<file path="src/rtl/writer_pkg.sv">
// Shared sizing defaults and slot addressing for the SAR result-assembly register.
package writer_pkg;

    localparam int unsigned NUM_CH_DEF = 8;
    localparam int unsigned WIDTH_DEF  = 10;

    // Base bit position of a channel's slot within the flat result vector.
    function automatic int unsigned slot_base(input int unsigned ch, input int unsigned width);
        return ch * width;
    endfunction

endpackage

</file>
<file path="src/rtl/writer_slot.sv">
// One channel's result register: each bit loads from d when the channel is selected
// and that SAR step is strobed, otherwise it holds.
module writer_slot
    import writer_pkg::*;
#(
    parameter int unsigned WIDTH = WIDTH_DEF
) (
    input  logic             clk,
    input  logic             reset,
    input  logic             sel,
    input  logic [WIDTH-1:0] bitctrl,
    input  logic [WIDTH-1:0] d,
    output logic [WIDTH-1:0] q
);

    logic [WIDTH-1:0] wr_en;

    assign wr_en = {WIDTH{sel}} & bitctrl;

    always_ff @(posedge clk or posedge reset) begin
        if (reset) begin
            q <= '0;
        end else begin
            q <= (q & ~wr_en) | (d & wr_en);
        end
    end

endmodule

</file>
<file path="src/rtl/writer.sv">
// Result-assembly register for a bank of SAR ADC channels; every selected channel
// captures the currently strobed decision bits of D into its slot of out.
module writer
    import writer_pkg::*;
#(
    parameter int unsigned NUM_CH = NUM_CH_DEF,
    parameter int unsigned WIDTH  = WIDTH_DEF
) (
    input  logic                    clk,
    input  logic                    reset,
    input  logic [NUM_CH-1:0]       ADCctrl,
    input  logic [WIDTH-1:0]        D,
    input  logic [WIDTH-1:0]        bitctrl,
    output logic [NUM_CH*WIDTH-1:0] out
);

    for (genvar ch = 0; ch < NUM_CH; ch++) begin : g_slot
        localparam int unsigned BASE = slot_base(ch, WIDTH);

        writer_slot #(
            .WIDTH (WIDTH)
        ) u_slot (
            .clk     (clk),
            .reset   (reset),
            .sel     (ADCctrl[ch]),
            .bitctrl (bitctrl),
            .d       (D),
            .q       (out[BASE +: WIDTH])
        );
    end

endmodule

</file>
<file path="config.mk">
export PLATFORM = ihp-sg13g2
export DESIGN_NAME = writer
export DESIGN_NICKNAME = d
export VERILOG_FILES = /design/src/rtl/writer_pkg.sv /design/src/rtl/writer_slot.sv /design/src/rtl/writer.sv
export SDC_FILE = /design/constraint.sdc
export NUM_CORES = 1
export LEC_CHECK = 0
export CORE_ASPECT_RATIO = 0.5
export CORE_MARGIN = 24
export CORE_UTILIZATION = 57
export CTS_CLUSTER_SIZE = 5
export DETAILED_ROUTE_END_ITERATION = 10
export DONT_BUFFER_PORTS = 1
export GPL_TIMING_DRIVEN = 0
export PLACE_DENSITY = 0.86
export SLEW_MARGIN = 20
export SYNTH_ARGS = -nofsm -noshare
export SYNTH_HDL_FRONTEND = slang
export SYNTH_SLANG_ARGS = --single-unit
export TNS_END_PERCENT = 10
</file>
<file path="constraint.sdc">
create_clock -name clk -period 3.2 [get_ports clk]
set_input_delay 0.48 -clock clk [delete_from_list [all_inputs] [get_ports clk]]
set_output_delay 0.48 -clock clk [all_outputs]
set_load 0.02 [all_outputs]
</file>
# Yosys cells after proc, flatten, opt, wreduce, memory -nomap -nowiden
# Cells that the tools add are included.
# op_classes
bitwise_logic,40
# op_table
cell,n
$and 10x10->10,24
$not 10->10,8
$or 10x10->10,8
# word_totals
input_bits,30
regBits,80
output_inout_bits,80
word_cells,48

# Logic depth before layout (Yosys ltp)
# Gate-level depths: netlist of run 1.
# depth
depth_word,4
mapped_depth,3
ltp_nobuf,2

# Modules after synthesis
# A second synthesis of run 1 with hierarchy kept.
# unflattened
cells_unflattened,256
area_unflattened_um2,6648.0
# modules_own_cells
mod,area_each_um2,seq_area_each_um2,n_inst,cells_each
writer_slot,831.0,489.9,8,32

# Worst setup path before layout of run 1
# Ideal clock, no wire load.
# synth_path
path_type,input to register
from,in ADCctrl[5]
to,reg g_slot[5].u_slot.q[4]
setup_time_ps,122
setup_slack_ps,2359
path_buffers,1
cell_stages,3
t_arrival_ps,719
path_cell_list,buf_16 > nand2_2 > mux2_1
# synth_between
elab_chain_cells,4
# synth_rtl
element,line,text
"start, declared",writer.sv:11,"input logic [NUM_CH-1:0] ADCctrl,"
$and 10x10->10 *,writer_slot.sv:18,assign wr_en = {WIDTH{sel}} & bitctrl;
$not 10->10,writer_slot.sv:24,q <= (q & ~wr_en) | (d & wr_en);
$and 10x10->10,writer_slot.sv:24,
$or 10x10->10 *,writer_slot.sv:24,
"end signal, assigned",writer_slot.sv:24,
"end, declared",writer_slot.sv:13,output logic [WIDTH-1:0] q
# Mark *: on every way between the ends. The rest lies on a longest branch, timed or not.

==> results_dict.tcl, run 1 <==
set metrics [dict create \
    run_status "finished, violations left" \
    violations "fanout limit" \
    max_slew.worst_pin.slew_ns 0.406 \
    synthTopCellsByCount "80 x dfrbpq_1, 80 x mux2_1, 80 x nand2_2" \
    finalSetupViolations 0 \
    num_tap_cells 0 \
    ios 110 \
    yosys_warnings 1 \
    dp_hpwl_mm 10.4 \
    setup_tns_ns 0 \
    grt-ovfl-total 0 \
    crit_arrival_ns 1.21 \
    maxSlewViolCount 0 \
    core_area_um2 10900 \
    total_power_mw 2.90 \
    grt_pass1_vias 2121 \
    cp-end-kind "async pin" \
    leakagePower_nw 293 \
    cts_root_buf "buf_8" \
    ir_drop_v 0.00226 \
    synth_cells 249 \
    htree_levels 4 \
    final_util_pct 68.8 \
    gp_congestion 0.513 \
    port_buffers 0 \
    crit_type "input pin to async pin" \
    holdWs_ns 0.314 \
    synthToLayoutAreaGrowth_pct 13.8 \
    grtUsageTotal_pct 7.31 \
    drc_errors 0 \
    ctsHoldBuffers 0 \
    period_minus_slack_ns 1.09 \
    antenna_found_initial 0 \
    drt-total-wl_mm 13.2 \
    drt_iter0_markers 91 \
    rsz0062_at_grt "false" \
    avgSynthCellArea_um2 26.5 \
    grt_pass1_wl_mm 18.9 \
    ys_ff_latch 80 \
    dieWidth_um 200 \
    final_cell_area_um2 7520 \
    drv_cap 0 \
    yosysTopAreaCellShare_pct 59.3 \
    start_kind "input pin" \
    cts_inserted_buffers 17 \
    synthTopCellsByArea "dfrbpq_1 59%, mux2_1 22%, nand2_2 13%, buf_16 5.5%, inv_1 0.082%" \
    ys.flop_type "dfrbpq_1" \
    placed_cell_area_um2 6770 \
    n_antenna_cell 0 \
    fin_crit_sh_pct 34.1 \
    drive_above_1_share_pct 36.5 \
    yosysSeqAreaShare_pct 59.3 \
    synth.distinct_cells 5 \
    slew-limit-headroom_pct 83.8 \
    clkSinkCount 80 \
    ant_nets 0 \
    via_per_inst 6.76 \
    nets 320 \
    num_rows 19 \
    path_max_fanout 8 \
    cts.repair.resized 0 \
    hold_viol_final 0 \
    hp-class "input pin to flop" \
    drv_fanout 1 \
    cts.path.max_buffers 2 \
    yosysTopAreaCell "dfrbpq_1" \
    syn-num-nets 279 \
    vias 1948 \
    largest_reg_flops 80 \
    clkTransAtPathRegs_ns 0.03 \
    max_freq_mhz 916 \
    floorplan.initialDensity_pct 60.5 \
    clk_latency_ns 0.29 \
    p_per_area_nw_per_um2 386 \
    cts_tree "done" \
    chipHeight_um 124 \
    wl_per_cell_um 45.9 \
    critical_path_required_ns 3.32 \
    first_pass_iters 4 \
    die_area_um2 24900 \
    reg.largest.list "g_slot.u_slot.q x80" \
    postCtsSetupBuffers 0 \
    synth_area_um2 6610 \
    grt_max_degree 17 \
    skew_ns 0 \
    regMostFlops "g_slot.u_slot.q" \
]
==> path summary, 6_finish.rpt <==
kind / slack, ns / cells after the start / start / end
max in group clk: 2.17 / 0 / g_slot[0].u_slot.q[4] / out[4]
max: 2.11 / 5 / reset / g_slot[0].u_slot.q[8]
min: 0.31 / 1 / D[4] / g_slot[7].u_slot.q[4]
min in group asynchronous: 0.64 / 3 / reset / g_slot[5].u_slot.q[2]
min reg2reg: 0.39 / 1 / g_slot[4].u_slot.q[8] / g_slot[4].u_slot.q[8]
max reg2reg: 2.68 / 1 / g_slot[7].u_slot.q[1] / g_slot[7].u_slot.q[1]
==> report_power, final <==
part / total (mW) / internal, mW / switching, mW
clock network: 1.05 / 0.747 / 0.307
logic: 0.175 / 0.113 / 0.0613
registers: 1.67 / 1.51 / 0.161
==> logic make-up after synthesis <==
logic type | Yosys count | share of synthesized area, %
mux | 80 | 22.0
flops | 80 | 59.3
simple gates | 80 | 13.2
buf+inv | 9 | 5.57
==> worst max-delay path, cell delays in order <==
cell	delay, ns
inv_1	0.03
buf_1	0.12
buf_1	0.14
buf_1	0.20
buf_1	0.24
==> area by class of cell <==
class / count / area [um2]
inverter: 1 / 5.44
buffer: 8 / 363
sequential: 80 / 3920
fill: 422 / 3410
clock buffer: 17 / 749
timing repair buffer: 22 / 160
multi-input combinational: 160 / 2320
==> cells in the final DEF (no fill, tap or decap) <==
cell type	n
buf_16	24
buf_1	22
dfrbpq_1	80
mux2_1	80
nand2_2	80
inv_1	1
buf_8	1
==> through the flow <==
stage / worst slack [ns] / instances
floorplan: 1.12 / 249
global placement: 0.758 / 249
detailed placement: 1.80 / 271
CTS: 2.11 / 288
global route: 2.02 / 288
finish: 2.11 / 288
==> metal layers <==
metal	vias to the layer above	track usage, %	wire (um)
Metal1	986	-	-
Metal2	956	18.6	7380
Metal3	6	11.4	5790
Metal4	0	0	36
Metal5	-	0	0
Note: power is estimated with default switching activity, not from simulation.
==> run 2, diff against run 1 <==
- ABC_AREA: unset -> 1
- CORE_UTILIZATION: 57 -> 56
- PLACE_DENSITY: 0.86 -> 0.88
- clock period: 3.2 -> 0.9 ns (I/O delays scaled with it)
==> run 2 against run 1 <==
  * The flow still finishes with violations (fanout limit)
  * Sequential share of layout area is 6.3 points lower
  * Routed wire length rose by 43%
  * Via count is 72% higher
  * Combinational power increased to 4.5 times the previous value
  * Synthesized cell count increased by 71%
  * Non-clock buffer count up 57
  * Register-to-register slack worse by 2.3 ns
  * Total power increased to 3.6 times the previous value
  * Area after synthesis increased by 8.4%
  * First-iteration DRC count grew to 3.3 times the previous value
  * Highest routed layer is now Metal5
==> results_dict.tcl, run 2 <==
set metrics [dict create \
    htree_levels 4 \
    synth.distinct_cells 7 \
    drv_fanout 1 \
    dieWidth_um 208 \
    synthToLayoutAreaGrowth_pct 19.4 \
    cp-end-kind "async pin" \
    synth_cells 427 \
    fin_crit_sh_pct 84.7 \
    yosys_warnings 1 \
    cts_root_buf "buf_8" \
    critPathBufInv 4 \
    avgSynthCellArea_um2 16.8 \
    power_frac_comb_pct 7.5 \
    start_kind "input pin" \
    cts.repair.resized 0 \
    clkSinkCount 80 \
    grtUsageTotal_pct 9.51 \
    ant_nets 0 \
    cts.path.max_buffers 2 \
    regMostFlops "g_slot.u_slot.q" \
    leakagePower_nw 299 \
    synthTopCellsByArea "dfrbpq_1 55%, nand2_1 22%, nand3_1 10%, buf_8 7.2%, nand2_2 3.0%" \
    grt_pass1_vias 3208 \
    layout_common_cells "220 x nand2_1, 80 x nand3_1, 80 x dfrbpq_1, 40 x buf_1, 23 x buf_8" \
    switching_power_mw 2.03 \
    ctsHoldBuffers 21 \
    crit_arrival_ns 0.86 \
    grt_pass1_wl_mm 26.9 \
    crit_type "input pin to async pin" \
    synthTopCellsByCount "220 x nand2_1, 80 x dfrbpq_1, 80 x nand3_1" \
    multi_input_area_um2 2540 \
    ir_drop_v 0.0208 \
    ios 110 \
    violations "fanout limit" \
    core_area_um2 12100 \
    reg.largest.list "g_slot.u_slot.q x80" \
    hp-class "input pin to flop" \
    final_util_pct 70.8 \
    finalSetupViolations 0 \
    num_rows 20 \
    dp_hpwl_mm 13.9 \
    vias 3351 \
    floorplan.initialDensity_pct 59.3 \
    grt-ovfl-total 0 \
    critPathMostFrequentCell "buf_1" \
    slew-limit-headroom_pct 86.1 \
    internal_power_mw 8.32 \
    via_per_inst 6.64 \
    mostFrequentLayoutCell "nand2_1" \
    ys.flop_type "dfrbpq_1" \
    n_fill_cell 512 \
    critical_path_required_ns 1.00 \
    critPathSlowestCell "buf_1" \
    synth_most_common_cell "nand2_1" \
    skew_ns 0 \
    path_delay_family "buffers and inverters" \
    place_ws_ns -0.113 \
    wl_per_cell_um 37.5 \
    ys_ff_latch 80 \
    drv_cap 0 \
    maxSlewViolCount 0 \
    antenna_found_initial 0 \
    cts_inserted_buffers 17 \
    critPathMaxStageDelay_ns 0.28 \
    rsz0062_at_grt "false" \
    yosysTopAreaCell "dfrbpq_1" \
    max_slew.worst_pin.slew_ns 0.348 \
    drive_above_1_share_pct 12.7 \
    drt-total-wl_mm 18.9 \
    worstPathCellList "inv_4 -> buf_1 -> buf_1 -> buf_1" \
    grt_max_degree 17 \
    nets 537 \
    syn-num-nets 457 \
    p_per_area_nw_per_um2 1210 \
    port_buffers 0 \
    max_freq_mhz 1310 \
    sw_frac_of_total_pct 19.6 \
    num_tap_cells 0 \
    gp_congestion 0.490 \
    yosysTopAreaCellShare_pct 54.7 \
    clk_latency_ns 0.29 \
    die_area_um2 26600 \
    chipHeight_um 128 \
    seq_area_um2 3920 \
    drt_iter0_markers 304 \
    sequentialPowerShare_pct 56.1 \
    clkTransAtPathRegs_ns 0.03 \
    path_max_fanout 8 \
    cts_tree "done" \
    hold_viol_final 0 \
    postCtsSetupBuffers 0 \
    p_clk_share_pct 36.4 \
    first_pass_iters 5 \
    synth_area_um2 7170 \
    yosysSeqAreaShare_pct 54.7 \
    drc_errors 0 \
    run_status "finished, violations left" \
    period_minus_slack_ns 0.762 \
    fin_ws_ns 0.138 \
    largest_reg_flops 80 \
    n_antenna_cell 0 \
]
[run 2: cell count changes after synthesis]
cell     delta
buf_16      -4
nand2_2    -60
nand3_1    +80
mux2_1     -80
nand2_1   +220
buf_8      +22
[run 2: metrics by stage]
step	std cells	TNS (ns)	total power, mW	hold WS, ns	instance area (um2)
after CTS	505	0	10.4	0.00000655	8550
after global placement	427	0	6.43	0.242	7170
after floorplan	427	0	6.20	0.237	7170
after global routing	505	0	10.6	0.000299	8550
after detailed placement	467	-2.95	6.52	0.243	7460
final	505	0	10.3	0.00711	8550
[run 2: area by class of cell]
cell class / instances / area share, %
buffer: 26 / 8.19
inverter: 1 / 0.127
multi-input combinational: 320 / 29.7
clock buffer: 17 / 8.76
timing repair buffer: 61 / 7.40
sequential: 80 / 45.8
[run 2: power by group through the flow]
stage / Clock (mW) / Sequential (mW) / Combinational (mW)
after floorplan: 0 / 5.72 / 0.480
after global placement: 0 / 5.85 / 0.578
after detailed placement: 0 / 5.86 / 0.664
after CTS: 3.79 / 5.83 / 0.767
after global routing: 3.93 / 5.85 / 0.855
final: 3.77 / 5.80 / 0.779
[run 2: kinds of logic after synthesis]
| group | Yosys count | synth area share, % |
|---|---|---|
| DFF | 80 | 54.7 |
| buffers and inverters | 27 | 9.85 |
| and+or+nand+nor | 320 | 35.5 |
[run 2: routing by layer]
layer	vias to the layer above	track usage, %	routed length (um)	part of all wire, %
Metal4	6	0.306	1100	5.8
Metal5	-	0	22	0.12
Metal2	1586	24.6	9710	51
Metal3	167	14.4	8090	43
Metal1	1592	-	-	-
[run 2: worst paths after layout]
path	start	end	slack, ns	cells after the start
worst min-delay path	bitctrl[9]	g_slot[2].u_slot.q[9]	0.007	3
worst max register to register	g_slot[7].u_slot.q[7]	g_slot[7].u_slot.q[7]	0.37	2
max in group clk	g_slot[7].u_slot.q[7]	out[77]	0.22	0
worst max-delay path	reset	g_slot[3].u_slot.q[6]	0.14	4
worst min register to register	g_slot[2].u_slot.q[3]	g_slot[2].u_slot.q[3]	0.35	2
min in group asynchronous	reset	g_slot[7].u_slot.q[8]	0.18	2
[run 2: worst reg2reg max path: cells and delay by family (launching register included)]
kind,cells,stage delay (ns)
DFF,1,0.26
and+or+nand+nor,2,0.15
==> run 3, diff against run 2 <==
- CORE_UTILIZATION: 56 -> 57
- PLACE_DENSITY: 0.88 -> 0.86
- clock period: 0.9 -> 0.8 ns (I/O delays scaled with it)
==> run 3 against run 2 <==
  * Via count is 1.3% higher
  * Highest routed layer is now Metal4
  * Routed wire length is 2.0% higher
  * The flow finishes with violations (hold timing, fanout limit)
  * First-iteration DRC count is 3.6% lower
  * Sequential power is 13% higher
  * Register-to-register slack worse by 0.12 ns
==> results_dict.tcl, run 3 (synthesis gave the netlist of run 2 again) <==
set metrics [dict create \
    finalSetupViolations 0 \
    rsz0062_at_grt "false" \
    final_cell_area_um2 8990 \
    skew_ns 0 \
    wl_per_cell_um 36.3 \
    final_util_pct 75.1 \
    placed_cell_area_um2 7460 \
    port_buffers 0 \
    path_max_fanout 8 \
    cts_root_buf "buf_8" \
    largest_reg_flops 80 \
    num_rows 20 \
    drv_fanout 1 \
    fin_ws_ns 0.0497 \
    synthToLayoutAreaGrowth_pct 25.5 \
    chipHeight_um 127 \
    die_area_um2 26300 \
    ant_nets 0 \
    grt_pass1_vias 3288 \
    grt_pass1_wl_mm 27.6 \
    setup_tns_ns 0 \
    instances_no_fill 531 \
    nets 563 \
    htree_levels 4 \
    ir_drop_v 0.0143 \
    sequentialPowerShare_pct 55.5 \
    core_area_um2 12000 \
    fin_crit_sh_pct 93.8 \
    antenna_found_initial 0 \
    internal_power_mw 9.43 \
    power_frac_comb_pct 8.2 \
    dp_hpwl_mm 13.6 \
    dp_cells 467 \
    holdWs_ns -0.000968 \
    grt_max_degree 17 \
    leakagePower_nw 282 \
    regMostFlops "g_slot.u_slot.q" \
    slew-limit-headroom_pct 86.8 \
    hp-class "input pin to flop" \
    crit_type "input pin to flop" \
    grtUsageTotal_pct 9.87 \
    p_per_area_nw_per_um2 1310 \
    floorplan.initialDensity_pct 59.8 \
    max_slew.worst_pin.slew_ns 0.332 \
    violations "hold timing, fanout limit" \
    switching_power_mw 2.32 \
    sw_frac_of_total_pct 19.7 \
    drc_errors 0 \
    ios 110 \
    layout_common_cells "220 x nand2_1, 80 x nand3_1, 80 x dfrbpq_1, 46 x dlygate4sd3_1, 33 x buf_1" \
    p_clk_share_pct 36.3 \
    drive_above_1_share_pct 13.4 \
    mostFrequentLayoutCell "nand2_1" \
    drt_iter0_markers 293 \
    max_freq_mhz 1330 \
    grt-ovfl-total 0 \
    critical_path_required_ns 0.97 \
    cts_tree "done" \
    clkTransAtPathRegs_ns 0.03 \
    first_pass_iters 4 \
    num_tap_cells 0 \
    reg.largest.list "g_slot.u_slot.q x80" \
    cp-end-kind "flop" \
    n_antenna_cell 0 \
    clk_latency_ns 0.29 \
    drt-total-wl_mm 19.3 \
    crit_arrival_ns 0.92 \
    run_status "finished, violations left" \
    hold_viol_final 1 \
    via_per_inst 6.39 \
    clkSinkCount 80 \
    dieWidth_um 207 \
    vias 3393 \
    gp_congestion 0.533 \
    cts_inserted_buffers 17 \
    period_minus_slack_ns 0.750 \
    cts.path.max_buffers 2 \
    place_ws_ns -0.167 \
    n_fill_cell 454 \
    drv_cap 0 \
    maxSlewViolCount 0 \
    start_kind "input pin" \
]
[run 3: changes by cell type in the layout (fill, tap and decap cells not counted)]
cell           before  now
dlygate4sd3_1      21   46
buf_2               0    6
buf_4               0    1
dlygate4sd2_1       0    1
buf_1              40   33
[run 3: final timing paths]
kind	start	to	slack, ns	cells after the start
max	bitctrl[5]	g_slot[7].u_slot.q[5]	0.05	5
min	bitctrl[7]	g_slot[2].u_slot.q[7]	-0.001	3
max reg2reg	g_slot[2].u_slot.q[4]	g_slot[2].u_slot.q[4]	0.25	2
min reg2reg	g_slot[6].u_slot.q[6]	g_slot[6].u_slot.q[6]	0.35	2
max in group asynchronous	reset	g_slot[4].u_slot.q[6]	0.12	4
min in group asynchronous	reset	g_slot[3].u_slot.q[9]	0.33	3
[run 3: area by class of cell]
cell class                      instances  area, um2  share of cell area, %
Sequential cell                        80       3920                   43.6
Multi-Input combinational cell        320       2540                   28.2
Timing Repair Buffer                   87       1070                   11.9
Clock buffer                           17        749                   8.33
Buffer                                 26        700                   7.79
Inverter                                1       10.9                  0.121
[run 3: power groups by stage]
stage | registers, mW | logic (mW) | clock network [mW]
3_5_place_dp | 6.59 | 0.739 | 0
2_1_floorplan | 6.43 | 0.540 | 0
5_1_grt | 6.59 | 1.05 | 4.43
4_1_cts | 6.55 | 0.930 | 4.27
3_3_place_gp | 6.58 | 0.653 | 0
6_report | 6.53 | 0.961 | 4.27
[run 3: routing by layer]
| metal | GRT usage, % | wire length (um) | vias up |
|---|---|---|---|
| Metal5 | 0 | 0 | - |
| Metal4 | 0.207 | 861 | 0 |
| Metal3 | 15.5 | 8340 | 114 |
| Metal2 | 24.9 | 10100 | 1634 |
| Metal1 | - | - | 1645 |
[run 3: timing repair]
action	CTS	global route
hold buffers	47	0
setup buffers	0	0
endpoints found under the hold margin	80	0
gates resized for setup	0	9
endpoints found under the setup margin	0	22
[run 3: through the flow]
stage | total power [mW] | hold WS [ns]
after floorplan | 6.97 | 0.222
final | 11.8 | -0.000968
after CTS | 11.8 | 0.000542
after global placement | 7.23 | 0.227
after global routing | 12.1 | -0.00281
after detailed placement | 7.33 | 0.227
[run 3: worst max-delay path, stage by stage]
cell and delay (ns):
dlygate4sd3_1 0.42, buf_8 0.11, buf_2 0.12, nand3_1 0.09
nand2_1 0.06
